--- src/rtl/fifo_modport_if.sv ---
// rtl/fifo_modport_if.sv - write/read handshake bundle for the single-clock FIFO
interface fifo_modport_if #(
    parameter int DSIZE = 8,
    parameter int ASIZE = 4
);
    logic             winc;
    logic [DSIZE-1:0] wdata;
    logic             wfull;
    logic             rinc;
    logic [DSIZE-1:0] rdata;
    logic             rempty;

    // Producer/consumer side of the bundle.
    modport master (
        output winc,
        output wdata,
        output rinc,
        input  wfull,
        input  rdata,
        input  rempty
    );

    // FIFO side of the bundle.
    modport slave (
        input  winc,
        input  wdata,
        input  rinc,
        output wfull,
        output rdata,
        output rempty
    );
endinterface

--- src/rtl/fifo_modport.sv ---
// rtl/fifo_modport.sv - single-clock FIFO with registered read data and pointer-derived flags
module fifo_modport #(
    parameter int DSIZE = 8,
    parameter int ASIZE = 4
) (
    input  logic           clk,
    input  logic           rst,
    fifo_modport_if.slave  bus
);
    localparam int DEPTH = 1 << ASIZE;

    logic [DSIZE-1:0] mem [0:DEPTH-1];
    logic [ASIZE:0]   wptr;
    logic [ASIZE:0]   rptr;
    logic [DSIZE-1:0] rdata_q;
    logic             full;
    logic             empty;
    logic             write_en;
    logic             read_en;

    // The extra MSB on each pointer separates "same slot, empty" from "same slot, full".
    assign empty = (wptr == rptr);
    assign full  = (wptr[ASIZE] != rptr[ASIZE]) &&
                   (wptr[ASIZE-1:0] == rptr[ASIZE-1:0]);

    assign write_en = bus.winc && !full;
    assign read_en  = bus.rinc && !empty;

    always_ff @(posedge clk) begin
        if (rst) begin
            wptr    <= '0;
            rptr    <= '0;
            rdata_q <= '0;
        end else begin
            if (write_en) begin
                wptr <= wptr + 1'b1;
            end
            if (read_en) begin
                rdata_q <= mem[rptr[ASIZE-1:0]];
                rptr    <= rptr + 1'b1;
            end
        end
    end

    // Storage is never cleared; a write during reset must not land.
    always_ff @(posedge clk) begin
        if (!rst && write_en) begin
            mem[wptr[ASIZE-1:0]] <= bus.wdata;
        end
    end

    assign bus.rdata  = rdata_q;
    assign bus.wfull  = full;
    assign bus.rempty = empty;
endmodule

--- src/flat_wrapper.sv ---
// flat-port wrapper written by rule: the top's interface ports become plain ports
module fifo_modport_flat 
#(
    parameter int DSIZE = 8,
    parameter int ASIZE = 4
)
  (clk, rst, bus_winc, bus_wdata, bus_rinc, bus_wfull, bus_rdata, bus_rempty);
  fifo_modport_if #(.DSIZE(DSIZE), .ASIZE(ASIZE)) bus_i ();
  input  logic clk;
  input  logic rst;
  input wire logic [$bits(bus_i.winc)-1:0] bus_winc;
  input wire logic [$bits(bus_i.wdata)-1:0] bus_wdata;
  input wire logic [$bits(bus_i.rinc)-1:0] bus_rinc;
  output wire logic [$bits(bus_i.wfull)-1:0] bus_wfull;
  output wire logic [$bits(bus_i.rdata)-1:0] bus_rdata;
  output wire logic [$bits(bus_i.rempty)-1:0] bus_rempty;
  assign bus_i.winc = bus_winc;
  assign bus_i.wdata = bus_wdata;
  assign bus_i.rinc = bus_rinc;
  assign bus_wfull = bus_i.wfull;
  assign bus_rdata = bus_i.rdata;
  assign bus_rempty = bus_i.rempty;
  fifo_modport #(.DSIZE(DSIZE), .ASIZE(ASIZE)) u_core (.clk(clk), .rst(rst), .bus(bus_i));
endmodule
--- config.mk ---
export PLATFORM = asap7
export DESIGN_NAME = fifo_modport_flat
export DESIGN_NICKNAME = d
export VERILOG_FILES = /design/src/rtl/fifo_modport_if.sv /design/src/rtl/fifo_modport.sv /design/src/flat_wrapper.sv
export SDC_FILE = /design/constraint.sdc
export NUM_CORES = 1
export LEC_CHECK = 0
export ABC_AREA = 1
export BUFFER_PORTS_ARGS = -buffer_cell BUFx2_ASAP7_75t_R
export CORE_MARGIN = 0.5
export CORE_UTILIZATION = 54
export CORNER = BC
export DETAILED_ROUTE_END_ITERATION = 7
export HOLD_SLACK_MARGIN = 10.0
export PLACE_DENSITY = 0.73
export SLEW_MARGIN = 20
export SYNTH_ARGS = -nofsm -noshare
export SYNTH_HDL_FRONTEND = slang
export SYNTH_SLANG_ARGS = --single-unit
export TNS_END_PERCENT = 10
--- constraint.sdc ---
# times in ps, capacitances in fF
create_clock -name clk -period 280 [get_ports clk]
set_clock_uncertainty 10 [all_clocks]
set_input_delay 84 -clock clk [delete_from_list [all_inputs] [get_ports clk]]
set_output_delay 84 -clock clk [all_outputs]
set_load 1 [all_outputs]
---- Yosys cells after proc, flatten, opt, wreduce, memory -nomap -nowiden ----
Memories as Yosys holds them, arrays and structs flattened. A register that Yosys moved wholly into a read port is not among the register bits.
Cells that the tools add are included.
storage, ports and cells
  bits in read-only memories .............. 0
  input port bits ......................... 12
  memories kept ........................... 1
  bits in writable memories ............... 128
  output and inout bits ................... 10
  word-level logic and storage cells ...... 17
  latch bits .............................. 0
  register bits ........................... 10
memories
  name        depth  width  rd ports  clocked after memory_dff  write ports  RTL line            source
  u_core.mem  16     8      1         1                         1            fifo_modport.sv:12  logic [DSIZE-1:0] mem [0:DEPTH-1];
cells by class
  shift operators ......................... 0
  reductions and logical operators ........ 7
  mux-type cells .......................... 2
  bitwise gates (word level) .............. 0
  add/sub/neg operators ................... 2
  equal/unequal tests ..................... 3
  order comparisons ....................... 0
  div/mod/pow operators ................... 0
  multipliers ............................. 0
operators by type and width
  operator                                     count
  adder 5 x 1 -> 5 bit, second input constant  2
  == test 5 bit                                1
  == test 4 bit                                1
  logical AND 1 bit                            4
  zero test 1 bit                              3
  two-way mux 1 bit                            2
  != test 1 bit                                1

---- Logic depth before layout (Yosys ltp) ----
Gate-level depths: netlist of the first run.
  depth after elaboration ................. 7
  depth in mapped cells ................... 10
  mapped depth without buffers ............ 7

---- Worst setup path after synthesis of the first run ----
Ideal clock, no wire load.
  path kind ............................... input-to-reg
  start point ............................. input rst
  end point ............................... memory u_core.mem[13][0]
  arrival time ............................ 245.5 ps
  path slack .............................. 9.3 ps
  stages .................................. 8
  required time ........................... 254.7 ps
  cell sequence ........................... BUFx2 > INVx2 > AND2x2 > BUFx2 > INVx1 > BUFx2 > OAI21x1 > NAND2x1
between the ends
  cells in the longest elaborated chain, start to end .. 4
RTL lines
  item                                     RTL line            source
  start, declared                          flat_wrapper.sv:10  input logic rst;
  zero test 1 bit                          fifo_modport.sv:47  if (!rst && write_en) begin
  logical AND 1 bit                        fifo_modport.sv:47
  two-way mux 1 bit                        fifo_modport.sv:47
  two-way mux 1 bit (implied by the code)  fifo_modport.sv:48  mem[wptr[ASIZE-1:0]] <= bus.wdata;
  end, declared                            fifo_modport.sv:12
No other way between the ends.

---- Worst setup path after layout of the first run ----
  start point ............................. register u_core.rptr[3]
  end point ............................... output bus_rempty
between the ends
  cells in the longest elaborated chain, start to end .. 1
RTL lines
  item                    RTL line            source
  start, declared         fifo_modport.sv:14  logic [ASIZE:0] rptr;
  start signal, assigned  fifo_modport.sv:40  rptr <= rptr + 1'b1;
  == test 5 bit           fifo_modport.sv:22  assign empty = (wptr == rptr);
  end, declared           flat_wrapper.sv:16  output wire logic [$bits(bus_i.rempty)-1:0] bus_rempty;
No other way between the ends.

==> results of run 1 <==
==> worst min-delay path: stages, from the launching register on <==
cell and delay, ps:
DFFHQNx1 35, INVx1 8, OAI21x1 6, NAND2x1 6
==> final timing paths <==
path                    start          endpoint  slack [ps]  cells after the start
max reg2reg    u_core.rptr[2]    u_core.rptr[4]           9                      8
max            u_core.rptr[3]        bus_rempty           3                      5
min          u_core.mem[2][3]  u_core.mem[2][3]          32                      3
min reg2reg  u_core.mem[2][3]  u_core.mem[2][3]          32                      3
==> power by group through the flow <==
stage / clock network, mW / logic, mW / registers, mW
2_1_floorplan: 0 / 0.555 / 0.969
3_3_place_gp: 0 / 0.628 / 0.973
3_5_place_dp: 0 / 0.629 / 0.974
4_1_cts: 0.856 / 0.639 / 0.949
5_1_grt: 0.881 / 0.669 / 0.951
6_report: 0.852 / 0.641 / 0.948
==> per-layer routing <==
metal  vias to the layer above  track usage [%]
M1                        3349                -
M2                        4854             29.9
M3                         380             23.6
M4                          37             2.50
M5                           0             1.72
M6                           0                0
M7                           -                0
==> through the flow <==
step                      setup TNS [ps]  power, mW  area (sq um)  setup slack (ps)
after floorplan                        0       1.52           137              9.25
after global placement                 0       1.60           139              20.1
after detailed placement               0       1.60           139              17.8
after CTS                          -6.97       2.44           145             -6.97
after global routing               -6.19       2.50           145             -4.92
final                                  0       2.44           145              2.88
==> registers in the layout (all words and copies together), names as in the netlist <==
name              cells
u_core.mem          128
u_core.wptr           5
u_core.rptr           5
u_core.bus.rdata      8
==> layout make-up <==
class	instances	share of cell area, %
Inverter	159	4.83
Clock inverter	4	0.242
Clock buffer	27	3.64
Multi-Input combinational cell	652	54.7
Sequential cell	146	29.4
Tap cell	116	2.33
Timing Repair Buffer	73	4.90
==> cell usage in the layout, fill, tap and decap left out, types with 19 or more instances in the layout <==
| master | count |
|---|---|
| AOI21x1 | 41 |
| BUFx3 | 37 |
| NAND3x1 | 128 |
| DFFHQNx1 | 146 |
| BUFx2 | 20 |
| INVx1 | 156 |
| OAI21x1 | 169 |
| NAND2x1 | 103 |
| AND2x2 | 19 |
| AO21x1 | 34 |
| NOR2x1 | 47 |
| NAND2x2 | 47 |
==> timing repair <==
action,in CTS,in global routing
pin swaps,4,3
endpoints found under the setup margin,2,2
gates resized for setup,1,1
setup buffers,5,1
==> logic make-up (layout without fill, tap and decap cells) <==
family                 Yosys count  in the layout  share of synthesized area, %
AND/OR/NAND/NOR                359            359                          32.2
XOR/XNOR                        13             13                          1.56
AO/OA/AOI/OAI                  280            280                          24.0
buffers and inverters          252            263                          11.2
flip-flops                     146            146                          31.1
==> impl_metrics.ini, run 1 <==
[global_routing]
grt_use_total_pct = 11.8
overflow = 0
first_global_vias = 7711
grt_max_degree = 43
grt_pass1_wl_mm = 4.19

[setup_path]
worstPathArrival_ps = 183
worst-path-buf-inv = 1
crit_chain = XOR2x2 -> NOR2x1 -> NAND2x1 -> NOR2x1 -> BUFx3
cp_max_fo = 3
cp-start-kind = flip-flop
cp.required_ps = 186
crit_top_cell = NOR2x1
cp-end-kind = output pin
slowest_delay_ps = 41
slowest_stage = DFFHQNx1
critical-path-top-delay-family = flip-flops
crit_type = reg -> out

[synthesis]
yosys-top-cells-area = DFFHQNx1 31%, NAND3x1 15%, OAI21x1 14%
synthCells = 1050
synthesis.area_sq_um = 137
ys_ff_latch = 146
ys_top_cells_by_count = 169 x OAI21x1, 156 x INVx1, 146 x DFFHQNx1
synthesis.nets = 1062
synth_most_common_cell = OAI21x1
synth.avg_cell_area_sq_um = 0.131
yosysSeqAreaShare_pct = 31.1
synth.distinct_cells = 26
synthFlopType = DFFHQNx1
synth_warnings = 1
synth_top_area_share_pct = 31.1
synth_top_area_cell = DFFHQNx1
synthArstFlopShare_pct = 0

[sta]
min_period_ps = 277
fin_hold_ws_ps = 32.4
rsz0062_at_grt = yes
slew_headroom_pct = 63.2
fmax_ghz = 3.61
post-route-period-util_pct = 99.0
hold_viol = 0
tightestPinTransition_ps = 118
setup_viol = 0
slew_viol_final = 0

[floorplan]
ios = 22
die_area_sq_um = 287
die_w_um = 16.9
start_util_pct = 55.1
dieHeight_um = 16.9
core.rowCount = 58
core_area_sq_um = 249

[final_layout]
area_growth_pct = 5.70
fillers = 1295
register_area_sq_um = 42.6
layout.cells.non_filler = 1177
utilization_pct = 58.3
drive_gt1_share_pct = 18.3
multi_input_area_sq_um = 79.2
nNetsFinal = 1061
diodes = 0

[clock_tree]
clock_latency_ps = 64
cts_max_path_buffers = 2
clk_pin_slew_ps = 12
postCtsHoldBufs = 0
numCtsBuffers = 17
htreeDepth = 4
cts.sink_count = 146
tritoncts = done
clock-root-buffer = BUFx4

[routing]
finalWirelength_mm = 2.66
routed.top_layer = M5
vias_per_cell = 7.32
drt_first_pass_iters = 4
wire_per_inst_um = 2.26
dr_total_vias = 8620
drt_iter0_markers = 93
route.m4.wl_um = 247
wl_m3_mm = 1.33
wl_m2_mm = 1.05
ant_nets = 0
drc = 0

[power]
ir_worst_vdd_mv = 6.90
power_frac_comb_pct = 26.2
net-switching-power_mw = 0.767
p_seq_share_pct = 38.8
internal-power_mw = 1.67
p_clk_share_pct = 34.9
p_leak_nw = 91.2
pwr_density_cell_nw_per_um2 = 16800
swShare_pct = 31.4

[place]
portBuffers = 21
dp.cells = 1140
dp_hpwl_mm = 1.73
routabilityCongestion = 0.585

[flow_run]
drv_cap = 0

[outcome]
outcome = complete, no violations

[worst_hold_path]
hold_class = reg -> reg
Power figures use the tool's default switching activity.
==> inputs of run 2 (changes only) <==
Settings changed: PLACE_DENSITY 0.73 to 0.8.
==> run 2 against run 1 <==
  * Maximum frequency is 0.12% higher
  * Clock power is 9.0% lower
  * Die area did not move
  * Hold slack got worse by 0.088 ps
  * Sequential share of layout area is 0.10 points higher
  * Non-clock buffer count up 3
  * Critical path depth unchanged
  * Combinational power hardly changed
==> impl_metrics.ini, run 2 (synthesis results as in run 1) <==
[outcome]
outcome = complete, no violations

[final_layout]
final_cell_mix = 169 x OAI21x1, 156 x INVx1, 146 x DFFHQNx1
fillers = 1206
register_area_sq_um = 42.6
nNetsFinal = 1064
largest_reg_flops = 128
drive_gt1_share_pct = 18.5
area_growth_pct = 5.33
multi_input_area_sq_um = 79.2
diodes = 0
layout_commonest_cell = OAI21x1

[sta]
hold_viol = 0
fmax_ghz = 3.61
fin_hold_ws_ps = 32.3
rsz0062_at_grt = yes
finalSetupTns_ps = 0
setup_viol = 0
post-route-period-util_pct = 98.9
slew_viol_final = 0
slew_headroom_pct = 65.7
min_period_ps = 277
tightestPinTransition_ps = 110

[clock_tree]
tritoncts = done
cts_max_path_buffers = 2
cts.sink_count = 146
numCtsBuffers = 17
clock_latency_ps = 62
htreeDepth = 4
clk_pin_slew_ps = 12
postCtsHoldBufs = 0
clock-root-buffer = BUFx4

[setup_path]
cp.required_ps = 186
cp-start-kind = flip-flop
slowest_delay_ps = 40
worst-path-buf-inv = 1
worstPathArrival_ps = 183
cp-end-kind = output pin
cp_max_fo = 3
crit_chain = XOR2x2 -> NOR2x1 -> NAND2x1 -> NOR2x1 -> BUFx3
slowest_stage = DFFHQNx1
critical-path-top-delay-family = flip-flops
crit_type = reg -> out
crit_top_cell = NOR2x1

[global_routing]
overflow = 0
grt_pass1_wl_mm = 4.16
first_global_vias = 7808
grt_use_total_pct = 11.6
grt_max_degree = 33

[floorplan]
core.rowCount = 58
die_w_um = 16.9
start_util_pct = 55.1
ios = 22
core_area_sq_um = 249
die_area_sq_um = 287
dieHeight_um = 16.9

[place]
dp_hpwl_mm = 1.76
routabilityCongestion = 0.641
portBuffers = 21

[routing]
ant_nets = 0
vias_per_cell = 7.42
drc = 0
finalWirelength_mm = 2.64
drt_iter0_markers = 122
wire_per_inst_um = 2.24
dr_total_vias = 8761
drt_first_pass_iters = 4

[power]
pwr_density_cell_nw_per_um2 = 16400
p_leak_nw = 90.3
ir_worst_vdd_mv = 9.56

[worst_hold_path]
hold_class = reg -> reg

[flow_run]
drv_cap = 0
-- run 2: cell count changes in the layout (fill, tap and decap cells not counted) --
cell / delta
BUFx3: +6
INVx3: +4
BUFx6f: -3
BUFx12: -1
BUFx24: -1
BUFx4f: -1
INVx5: -1
-- run 2: stage by stage --
| stage | total power, mW | instances | area [sq um] | setup slack (ps) | utilization, % |
|---|---|---|---|---|---|
| floorplan | 1.52 | 1050 | 137 | 9.25 | - |
| global placement | 1.59 | 1143 | 139 | 23.6 | 55.8 |
| detailed placement | 1.60 | 1143 | 139 | 21.4 | 55.8 |
| CTS | 2.36 | 1178 | 144 | 0.378 | 58.0 |
| global route | 2.42 | 1180 | 144 | -6.06 | 58.1 |
| finish | 2.37 | 1180 | 144 | 3.20 | 58.1 |
-- run 2: what timing repair did --
item                       4_1_cts  5_1_grt
pin swaps                        2        4
resized for setup                0        2
setup buffers                    4        2
setup endpoints to repair        2        2
-- run 2: final timing paths --
path                            end  slack (ps)  cells past startpoint         startpoint
setup / recovery         bus_rempty           3                      5     u_core.wptr[2]
hold / removal    u_core.mem[10][2]          32                      3  u_core.mem[10][2]
setup reg to reg   u_core.mem[5][4]          12                     10     u_core.wptr[2]
hold reg to reg   u_core.mem[10][2]          32                      3  u_core.mem[10][2]
-- run 2: final cells by class --
type	count	area share (%)
Timing Repair Buffer	76	4.98
Clock buffer	24	3.11
Inverter	159	4.85
Clock inverter	7	0.374
Multi-Input combinational cell	652	54.9
Tap cell	116	2.34
Sequential cell	146	29.5
-- run 2: metal layers --
metal  global-route usage [%]  wire length [um]  vias to the layer above
M4                       2.12               289                       33
M5                       1.92                37                        0
M6                          0                 0                        0
M7                          0                 0                        -
M1                          -                 -                     3354
M3                       22.1              1270                      502
M2                       30.8              1040                     4872
-- run 2: report_power, final --
| group | total (mW) | switching, mW | internal [mW] | leakage, nW |
|---|---|---|---|---|
| registers | 0.949 | 0.0379 | 0.911 | 23.8 |
| logic | 0.642 | 0.405 | 0.238 | 61.9 |
| clock network | 0.775 | 0.323 | 0.452 | 4.57 |
-- run 2: worst min-delay path: cells and delay by family (launching register included) --
| kind | cells | cell delay [ps] |
|---|---|---|
| and+or+nand+nor | 1 | 6 |
| AOI/OAI and AO/OA | 1 | 6 |
| DFF | 1 | 35 |
| buffers and inverters | 1 | 8 |
==> inputs of run 3 (changes only) <==
Clock period 280 ps to 270 ps, I/O delays scaled along.
==> run 3 against run 2 <==
  * The flow now finishes with violations (negative setup slack)
  * Via count down 1.3%
  * First-iteration DRC count up 4.1%
  * Final cell count up 0.76%
  * Wire length down 1.1%
  * Sequential power up 3.7%
  * Core utilization up 1.0 points
  * Setup slack worse by 15 ps
  * Die area unchanged
  * Cell area up 1.7%
  * Critical path type unchanged
  * Critical endpoint is now bus_wfull
  * Highest routed layer unchanged
==> impl_metrics.ini, run 3 (synthesis results as in run 1) <==
[place]
routabilityCongestion = 0.584
portBuffers = 21
dp.cells = 1148
dp_hpwl_mm = 1.78

[routing]
wl_m2_mm = 1.02
dr_total_vias = 8647
drt_first_pass_iters = 4
ant_nets = 0
wire_per_inst_um = 2.19
finalWirelength_mm = 2.61
drc = 0
vias_per_cell = 7.27
route.m4.wl_um = 267
drt_iter0_markers = 127
wl_m3_mm = 1.29

[setup_path]
cp_max_fo = 2
reg2reg_from = u_core.rptr[0]
setup.worst_path.start = u_core.wptr[3]
cp-end-kind = output pin
worstPathArrival_ps = 191
worst-r2r-cell-count = 10
reg2reg_slack_ps = -1
crit_type = reg -> out
rr_endpoint = u_core.mem[11][1]
cp.required_ps = 179
cp-start-kind = flip-flop
endpoint = bus_wfull

[sta]
slew_headroom_pct = 64.7
slew_viol_final = 0
tightestPinTransition_ps = 113
hold_viol = 0
setup_viol = 7
fin_hold_ws_ps = 32.2
post-route-period-util_pct = 104
rsz0062_at_grt = yes
finalSetupTns_ps = -22.9
setup_ws_ps = -11.7
fmax_ghz = 3.55
min_period_ps = 282

[power]
internal-power_mw = 1.83
pwr_density_cell_nw_per_um2 = 17900
total_power_mw = 2.62
power_frac_comb_pct = 25.2
swShare_pct = 30.1
p_leak_nw = 93.7
p_clk_share_pct = 37.2
ir_worst_vdd_mv = 9.88
p_seq_share_pct = 37.5
net-switching-power_mw = 0.790

[clock_tree]
tritoncts = done
clock-root-buffer = BUFx4
clock_latency_ps = 62
htreeDepth = 4
clk_pin_slew_ps = 11
cts.sink_count = 146
numCtsBuffers = 17
cts_max_path_buffers = 2

[final_layout]
largest_reg_flops = 128
area_growth_pct = 7.14
nNetsFinal = 1074
drive_gt1_share_pct = 19.2
layout_commonest_cell = OAI21x1
layout.cells.non_filler = 1189
final_cell_mix = 169 x OAI21x1, 156 x INVx1, 146 x DFFHQNx1
diodes = 0
utilization_pct = 59.1
fillers = 1220

[flow_run]
drv_cap = 0

[worst_hold_path]
hp-start = u_core.mem[7][1]
hold_class = reg -> reg

[global_routing]
overflow = 0
grt_pass1_wl_mm = 4.12
grt_use_total_pct = 11.6
first_global_vias = 7915
grt_max_degree = 43

[floorplan]
start_util_pct = 55.1
ios = 22
dieHeight_um = 16.9
core_area_sq_um = 249
core.rowCount = 58
die_w_um = 16.9
die_area_sq_um = 287

[outcome]
outcome = complete, but fails checks
violations = negative setup slack
run 3: timing repair:
action	CTS	global route
resized for setup	2	1
setup buffers	4	7
setup endpoints to repair	2	41
pin swaps	3	4
hold buffers	0	0
run 3: metal layers:
metal  share of wire (%)  global-route usage (%)
M7                     0                       0
M3                    49                    22.7
M4                    10                    2.49
M5                   1.3                    1.86
M2                    39                    29.6
M6                     0                       0
run 3: per-stage QoR:
stage          setup WS (ps)  instance area, sq um
6_report               -11.7                   147
4_1_cts                -13.2                   146
3_3_place_gp            15.5                   140
3_5_place_dp            10.3                   140
2_1_floorplan           2.25                   137
5_1_grt                -18.9                   147
run 3: worst min path at each step:
stage | to | cells after the start
floorplan | u_core.mem[7][1] | 3
global placement | u_core.mem[7][1] | 3
detailed placement | u_core.mem[7][1] | 3
CTS | u_core.mem[7][1] | 3
global route | u_core.rptr[1] | 3
finish | u_core.mem[7][1] | 3
run 3: critical path, stage by stage, from the launching register on:
cell and delay, ps:
DFFHQNx1 41, XOR2x2 28, NOR2x1 10, NAND2x1 14, BUFx3 16, NOR2x1 7
BUFx3 14
run 3: layout make-up:
type | count | area, sq um | area share, %
clock inverter | 2 | 0.190 | 0.129
tap | 116 | 3.38 | 2.30
sequential | 146 | 42.6 | 29.0
clock buffer | 28 | 6.12 | 4.17
timing repair buffer | 86 | 8.38 | 5.71
multi-input combinational | 652 | 79.2 | 53.9
inverter | 159 | 7.00 | 4.77
run 3: power by group through the flow:
stage | clock, mW | combinational (mW) | sequential, mW
finish | 0.977 | 0.662 | 0.984
global route | 1.01 | 0.691 | 0.988
CTS | 0.979 | 0.661 | 0.985
detailed placement | 0 | 0.648 | 1.01
global placement | 0 | 0.642 | 1.01
floorplan | 0 | 0.575 | 1.00
